<file path="src/rtl/load_store_pkg.sv">
// -----------------------------------------------------------------------------
// load_store_pkg
//   Shared types and constants for the load/store unit.
//   - lsu_state_t : transaction FSM states
//   - LB/LH/LW/LBU/LHU : RV32I load funct3 encodings
//   - SB/SH/SW         : RV32I store funct3 encodings
// -----------------------------------------------------------------------------
package load_store_pkg;

    typedef enum logic [1:0] {
        IDLE    = 2'd0,
        ACCESS  = 2'd1,
        CAPTURE = 2'd2,
        RESP    = 2'd3
    } lsu_state_t;

    localparam logic [2:0] LB  = 3'b000;
    localparam logic [2:0] LH  = 3'b001;
    localparam logic [2:0] LW  = 3'b010;
    localparam logic [2:0] LBU = 3'b100;
    localparam logic [2:0] LHU = 3'b101;

    localparam logic [2:0] SB  = 3'b000;
    localparam logic [2:0] SH  = 3'b001;
    localparam logic [2:0] SW  = 3'b010;

endpackage

</file>
<file path="src/rtl/load_store_unit_if.sv">
// -----------------------------------------------------------------------------
// load_store_unit_if
//   Core-side request/response handshake of the load/store unit.
//   Request : req_valid, req_ready, req_write, req_funct3, req_address,
//             req_wdata
//   Response: rsp_valid, rsp_ready, rsp_rdata, rsp_error
//   modport master : the core (issues requests, consumes responses)
//   modport slave  : the load/store unit
// -----------------------------------------------------------------------------
interface load_store_unit_if;

    logic        req_valid;
    logic        req_ready;
    logic        req_write;
    logic [2:0]  req_funct3;
    logic [31:0] req_address;
    logic [31:0] req_wdata;

    logic        rsp_valid;
    logic        rsp_ready;
    logic [31:0] rsp_rdata;
    logic        rsp_error;

    modport master (
        output req_valid,
        output req_write,
        output req_funct3,
        output req_address,
        output req_wdata,
        output rsp_ready,
        input  req_ready,
        input  rsp_valid,
        input  rsp_rdata,
        input  rsp_error
    );

    modport slave (
        input  req_valid,
        input  req_write,
        input  req_funct3,
        input  req_address,
        input  req_wdata,
        input  rsp_ready,
        output req_ready,
        output rsp_valid,
        output rsp_rdata,
        output rsp_error
    );

endinterface

</file>
<file path="src/rtl/load_store_align_check.sv">
// -----------------------------------------------------------------------------
// load_store_align_check
//   Combinational legality check of a load/store request.
//   i_write   : 1 = store, 0 = load
//   i_funct3  : RV32I funct3
//   i_addr_lo : byte address bits [1:0]
//   o_illegal : misaligned access or unsupported funct3
// -----------------------------------------------------------------------------
module load_store_align_check
    import load_store_pkg::*;
(
    input  logic       i_write,
    input  logic [2:0] i_funct3,
    input  logic [1:0] i_addr_lo,
    output logic       o_illegal
);

    always_comb begin
        o_illegal = 1'b0;
        if (i_write) begin
            case (i_funct3)
                SB:      o_illegal = 1'b0;
                SH:      o_illegal = i_addr_lo[0];
                SW:      o_illegal = |i_addr_lo;
                default: o_illegal = 1'b1;
            endcase
        end else begin
            case (i_funct3)
                LB, LBU: o_illegal = 1'b0;
                LH, LHU: o_illegal = i_addr_lo[0];
                LW:      o_illegal = |i_addr_lo;
                default: o_illegal = 1'b1;
            endcase
        end
    end

endmodule

</file>
<file path="src/rtl/load_store_unit.sv">
// -----------------------------------------------------------------------------
// load_store_unit
//   Initiator side of the data-memory port. Accepts one load/store at a time
//   from the core, drives the memory command, captures load data one cycle
//   after the access and returns a response. Misaligned or illegal requests
//   are answered with rsp_error and never reach memory (when CHECK_ALIGN=1).
//
//   clk            : system clock, rising edge
//   reset          : asynchronous, active-low
//   bus            : core handshake (load_store_unit_if.slave)
//   funct3         : access size/sign to memory
//   dmem_wren      : write strobe to memory (ACCESS cycle of a store only)
//   dmem_address   : byte address to memory
//   dmem_data_in   : store data to memory
//   dmem_data_out  : load data from memory, valid the cycle after ACCESS
//   load_count     : completed non-error loads (wraps)
//   store_count    : completed non-error stores (wraps)
// -----------------------------------------------------------------------------
module load_store_unit
    import load_store_pkg::*;
#(
    parameter bit CHECK_ALIGN = 1'b1
) (
    input  logic                     clk,
    input  logic                     reset,
    load_store_unit_if.slave         bus,
    output logic [2:0]               funct3,
    output logic                     dmem_wren,
    output logic [31:0]              dmem_address,
    output logic [31:0]              dmem_data_in,
    input  logic [31:0]              dmem_data_out,
    output logic [31:0]              load_count,
    output logic [31:0]              store_count
);

    lsu_state_t  r_state;
    logic [31:0] r_addr;
    logic [2:0]  r_funct3;
    logic [31:0] r_wdata;
    logic        r_write;
    logic [31:0] r_rdata;
    logic        r_error;
    logic [31:0] r_load_count;
    logic [31:0] r_store_count;

    logic        w_illegal_raw;
    logic        w_illegal;

    load_store_align_check u_align_check (
        .i_write   (bus.req_write),
        .i_funct3  (bus.req_funct3),
        .i_addr_lo (bus.req_address[1:0]),
        .o_illegal (w_illegal_raw)
    );

    assign w_illegal = CHECK_ALIGN ? w_illegal_raw : 1'b0;

    always_ff @(posedge clk or negedge reset) begin
        if (!reset) begin
            r_state       <= IDLE;
            r_addr        <= '0;
            r_funct3      <= '0;
            r_wdata       <= '0;
            r_write       <= 1'b0;
            r_rdata       <= '0;
            r_error       <= 1'b0;
            r_load_count  <= '0;
            r_store_count <= '0;
        end else begin
            case (r_state)
                IDLE: begin
                    if (bus.req_valid) begin
                        r_addr   <= bus.req_address;
                        r_funct3 <= bus.req_funct3;
                        r_wdata  <= bus.req_wdata;
                        r_write  <= bus.req_write;
                        r_rdata  <= '0;
                        if (w_illegal) begin
                            r_error <= 1'b1;
                            r_state <= RESP;
                        end else begin
                            r_error <= 1'b0;
                            r_state <= ACCESS;
                        end
                    end
                end
                ACCESS: begin
                    // Memory samples the command (and writes) at this edge.
                    if (r_write) begin
                        r_rdata       <= '0;
                        r_store_count <= r_store_count + 32'd1;
                        r_state       <= RESP;
                    end else begin
                        r_state <= CAPTURE;
                    end
                end
                CAPTURE: begin
                    r_rdata      <= dmem_data_out;
                    r_load_count <= r_load_count + 32'd1;
                    r_state      <= RESP;
                end
                RESP: begin
                    if (bus.rsp_ready) begin
                        r_state <= IDLE;
                    end
                end
                default: r_state <= IDLE;
            endcase
        end
    end

    assign bus.req_ready = (r_state == IDLE);
    assign bus.rsp_valid = (r_state == RESP);
    assign bus.rsp_rdata = r_rdata;
    assign bus.rsp_error = r_error;

    // Decoded from state so that an asserted reset removes the strobe at once.
    assign dmem_wren    = (r_state == ACCESS) && r_write;
    assign funct3       = r_funct3;
    assign dmem_address = r_addr;
    assign dmem_data_in = r_wdata;

    assign load_count  = r_load_count;
    assign store_count = r_store_count;

endmodule

</file>
<file path="src/flat_wrapper.sv">
// flat-port wrapper written by rule: the top's interface ports become plain ports
module load_store_unit_flat import load_store_pkg::*;
#(
    parameter bit CHECK_ALIGN = 1'b1
)
  (clk, reset, funct3, dmem_wren, dmem_address, dmem_data_in, dmem_data_out, load_count, store_count, bus_req_valid, bus_req_write, bus_req_funct3, bus_req_address, bus_req_wdata, bus_rsp_ready, bus_req_ready, bus_rsp_valid, bus_rsp_rdata, bus_rsp_error);
  load_store_unit_if bus_i ();
  input  logic clk;
  input  logic reset;
  output logic [2:0] funct3;
  output logic dmem_wren;
  output logic [31:0] dmem_address;
  output logic [31:0] dmem_data_in;
  input  logic [31:0] dmem_data_out;
  output logic [31:0] load_count;
  output logic [31:0] store_count;
  input wire logic [$bits(bus_i.req_valid)-1:0] bus_req_valid;
  input wire logic [$bits(bus_i.req_write)-1:0] bus_req_write;
  input wire logic [$bits(bus_i.req_funct3)-1:0] bus_req_funct3;
  input wire logic [$bits(bus_i.req_address)-1:0] bus_req_address;
  input wire logic [$bits(bus_i.req_wdata)-1:0] bus_req_wdata;
  input wire logic [$bits(bus_i.rsp_ready)-1:0] bus_rsp_ready;
  output wire logic [$bits(bus_i.req_ready)-1:0] bus_req_ready;
  output wire logic [$bits(bus_i.rsp_valid)-1:0] bus_rsp_valid;
  output wire logic [$bits(bus_i.rsp_rdata)-1:0] bus_rsp_rdata;
  output wire logic [$bits(bus_i.rsp_error)-1:0] bus_rsp_error;
  assign bus_i.req_valid = bus_req_valid;
  assign bus_i.req_write = bus_req_write;
  assign bus_i.req_funct3 = bus_req_funct3;
  assign bus_i.req_address = bus_req_address;
  assign bus_i.req_wdata = bus_req_wdata;
  assign bus_i.rsp_ready = bus_rsp_ready;
  assign bus_req_ready = bus_i.req_ready;
  assign bus_rsp_valid = bus_i.rsp_valid;
  assign bus_rsp_rdata = bus_i.rsp_rdata;
  assign bus_rsp_error = bus_i.rsp_error;
  load_store_unit #(.CHECK_ALIGN(CHECK_ALIGN)) u_core (.clk(clk), .reset(reset), .bus(bus_i), .funct3(funct3), .dmem_wren(dmem_wren), .dmem_address(dmem_address), .dmem_data_in(dmem_data_in), .dmem_data_out(dmem_data_out), .load_count(load_count), .store_count(store_count));
endmodule
</file>
<file path="config.mk">
export PLATFORM = ihp-sg13g2
export DESIGN_NAME = load_store_unit_flat
export DESIGN_NICKNAME = d
export VERILOG_FILES = /design/src/rtl/load_store_pkg.sv /design/src/rtl/load_store_unit_if.sv /design/src/rtl/load_store_align_check.sv /design/src/rtl/load_store_unit.sv /design/src/flat_wrapper.sv
export SDC_FILE = /design/constraint.sdc
export NUM_CORES = 1
export LEC_CHECK = 0
export ABC_CLOCK_PERIOD_IN_PS = 1900
export BUFFER_PORTS_ARGS = -buffer_cell sg13g2_buf_4
export CAP_MARGIN = 20
export CORE_ASPECT_RATIO = 1.75
export CORE_MARGIN = 18
export CORE_UTILIZATION = 46
export CTS_BUF_LIST = sg13g2_buf_16
export DETAILED_ROUTE_END_ITERATION = 10
export GPL_ROUTABILITY_DRIVEN = 0
export GPL_TIMING_DRIVEN = 0
export PLACE_DENSITY = 0.86
export SLEW_MARGIN = 40
export SYNTH_ARGS = -nofsm -noshare
export SYNTH_HDL_FRONTEND = slang
export SYNTH_SLANG_ARGS = --single-unit
</file>
<file path="constraint.sdc">
create_clock -name clk -period 1.9 [get_ports clk]
set_input_delay 0.285 -clock clk [delete_from_list [all_inputs] [get_ports clk]]
set_output_delay 0.285 -clock clk [all_outputs]
set_load 0.005 [all_outputs]
</file>
==> flow_metrics.tcl <==
set metrics [dict create \
    status "finished, violations left" \
    violations "fanout limit" \
    dr_total_vias 5515 \
    dp_hpwl_um 24100 \
    clockBufferDepth 3 \
    synth_comb_area_leader "simple AND/OR/NAND/NOR gates" \
    synth-main-ff-cell "dfrbpq_1" \
    die_area_um2 41300 \
    dieHeight_um 256 \
    synth_compound_gate_area_share 0.0311 \
    drtAntennaViolNets 0 \
    yosysWarnings 1 \
    grt-ovfl-total 0 \
    hold_viol 0 \
    via_per_inst 6.05 \
    synthesis.area_um2 12700 \
    path_class "register to register" \
    numPortBuffers 270 \
    synth-xor-area-share 0.0732 \
    antenna_found_initial 0 \
    placed_cells 856 \
    min_period_ns 1.71 \
    finalCritPeriodShare 0.899 \
    final_max_slew_viol_count 0 \
    end_kind "register" \
    rsz0062_at_grt "no" \
    synthCells 538 \
    cts_inserted_buffers 49 \
    synth.mux.area_fraction 0.0986 \
    required_ns 2.05 \
    dr_wl_metal3_um 13400 \
    cts_setup_buffers 0 \
    layout-drive-gt1-share 0.380 \
    fin_setup_tns_ns 0 \
    grt_max_degree 17 \
    path_clk_slew_ns 0.02 \
    drc 0 \
    layout.nets 1011 \
    critPathLaunchType "register" \
    grt_first_pass_wirelength_um 47400 \
    syn_avg_cell_area_um2 23.6 \
    finalSetupViolCount 0 \
    metal2_length_um 17900 \
    leakage_uw 0.703 \
    drt_iter0_markers 322 \
    initial_core_util 0.470 \
    highest_layer "Metal4" \
    wl_metal4_um 970 \
    clock_latency_ns 0.29 \
    wire_per_inst_um 35.3 \
    tightest_slew_ns 0.380 \
    synth_nets 642 \
    max_freq_mhz 585 \
    ioPinCount 271 \
    ir_worst_vdd_mv 10.5 \
    cts_tree "built" \
    slowest_delay_ns 0.36 \
    crit_chain "and4_1 -> nand4_1 -> buf_4 -> buf_1 -> nor4_1 -> xor2_1" \
    hold_buffers 0 \
    fillerInstances 1067 \
    die_x_um 162 \
    yosys.cell_types.count 32 \
    clock-sinks 167 \
    wl_um 32200 \
    arrival_ns 1.86 \
    grt_pass1_vias 5752 \
    worstPathMaxFanout 8 \
    cts_root_buffer "buf_16" \
    ys_seq_elements 167 \
    final_util 0.712 \
    ys_seq_area_frac 0.645 \
    final.setup_skew_ns 0.0113 \
    grt_use_total 0.105 \
    final_cells 912 \
    max_cap_viol_count 0 \
    areaGrowthSynthToFinish_pct 51.4 \
    first_pass_iters 4 \
    core_um2 27000 \
    diodes 0 \
    row_count 57 \
    relSlewSlack 0.848 \
    hold_path_class "input pin to register" \
    crit_buf_inv 2 \
    cts_resized 0 \
    drv_fanout 1 \
    synth-simple-area-share 0.103 \
    htree_num_levels 5 \
    taps 0 \
    cpMaxStageDelayCell "nand4_1" \
    crit_family "simple AND/OR/NAND/NOR gates" \
    p_per_area_nw_per_um2 775 \
]
[Yosys cell counts, types with 4 or more instances]
cell / instances / area (µm²)
dfrbpq_1: 167 / 8180
mux2_1: 69 / 1250
inv_1: 45 / 245
xnor2_1: 37 / 537
a22oi_1: 33 / 358
xor2_1: 27 / 392
nand4_1: 23 / 250
nand2_1: 21 / 152
buf_1: 18 / 131
nor4_1: 15 / 163
nand3_1: 13 / 118
nor2_1: 9 / 65.3
and2_1: 8 / 72.6
nor3_2: 7 / 114
buf_4: 6 / 87.1
buf_2: 5 / 45.4
nor3_1: 5 / 45.4
nor4_2: 5 / 109
and3_1: 4 / 50.8
[metrics by stage]
| stage | hold slack [ns] | area [µm²] | setup WS (ns) | total power (µW) |
|---|---|---|---|---|
| CTS | 0.145 | 19200 | 0.238 | 15000 |
| floorplan | 0.264 | 12700 | 0.742 | 7800 |
| global route | 0.140 | 19200 | 0.122 | 15400 |
| global placement | 0.268 | 16600 | 0.272 | 9660 |
| detailed placement | 0.272 | 17000 | 0.252 | 9820 |
| finish | 0.164 | 19200 | 0.191 | 14900 |
[layout by cell type (no fill, tap or decap)]
cell type,synthesis,routed
or3_1,1,1
mux2_1,69,69
buf_8,3,3
inv_1,45,52
buf_4,6,276
xor2_1,27,27
and2_1,8,8
nor4_2,5,5
nand4_1,23,23
nor2_1,9,9
a22oi_1,33,33
buf_2,5,5
nand3_1,13,13
buf_1,18,66
nor3_2,7,7
a21o_1,1,1
o21ai_1,1,1
or2_1,3,3
buf_16,1,50
or3_2,1,1
nor4_1,15,15
nor2b_1,1,1
and3_1,4,4
nand2b_1,1,1
or4_1,2,2
xnor2_1,37,37
nand2_1,21,21
nor3_1,5,5
a221oi_1,1,1
and4_1,3,3
dfrbpq_1,167,167
nand3b_1,2,2
[area by class of cell]
class                   count  area, µm²  share of cell area
inverters                  45        245              0.0127
repair buffers            318       4270               0.222
flip-flops and latches    167       8180               0.426
plain buffers              33        379              0.0197
multi-input cells         293       3890               0.202
clock inverters             7       38.1             0.00198
clock buffers              49       2220               0.116
[metal layers]
metal,vias up,global-route usage
Metal2,2608,0.287
Metal3,150,0.148
Metal1,2757,-
Metal5,-,0
Metal4,0,0.00272
[registers in the layout, summed over array words and instances (netlist names)]
signal	cells
u_core.store_count	32
u_core.dmem_data_in	32
u_core.bus.rsp_error	1
u_core.r_write	1
u_core.funct3	3
u_core.dmem_address	32
u_core.load_count	32
u_core.r_state	2
u_core.bus.rsp_rdata	32
[final timing paths]
check                           slack [ns]                    from  cells after the start                      to
worst min-delay path                  0.16           bus_rsp_ready                      2       u_core.r_state[1]
worst max register to register        0.19   u_core.load_count[13]                      6   u_core.load_count[26]
worst min register to register        0.28  u_core.store_count[31]                      1  u_core.store_count[31]
min in group asynchronous             0.50                   reset                      3  u_core.store_count[14]
max in group asynchronous             0.62                   reset                      6   u_core.load_count[27]
worst max-delay path                  0.19   u_core.load_count[13]                      6   u_core.load_count[26]
[power breakdown]
part	switching, µW	internal [µW]	total (µW)
registers	478	6350	6830
clock network	1390	3740	5140
logic	1070	1870	2940
total	2940	12000	14900
[worst register-to-register path, stage delays in order (launching register included)]
cell      delay, ns
dfrbpq_1       0.24
and4_1         0.21
nand4_1        0.36
buf_4          0.19
buf_1          0.18
nor4_1         0.23
xor2_1         0.16
[cells by family (layout without fill, tap and decap cells)]
family / after synthesis / in the layout
AOI/OAI and AO/OA: 36 / 36
xor gates and xnor gates: 64 / 64
buffers and inverters: 78 / 452
DFF: 167 / 167
muxes: 69 / 69
and+or+nand+nor: 124 / 124
No activity file was read; power rests on OpenSTA's default activity.
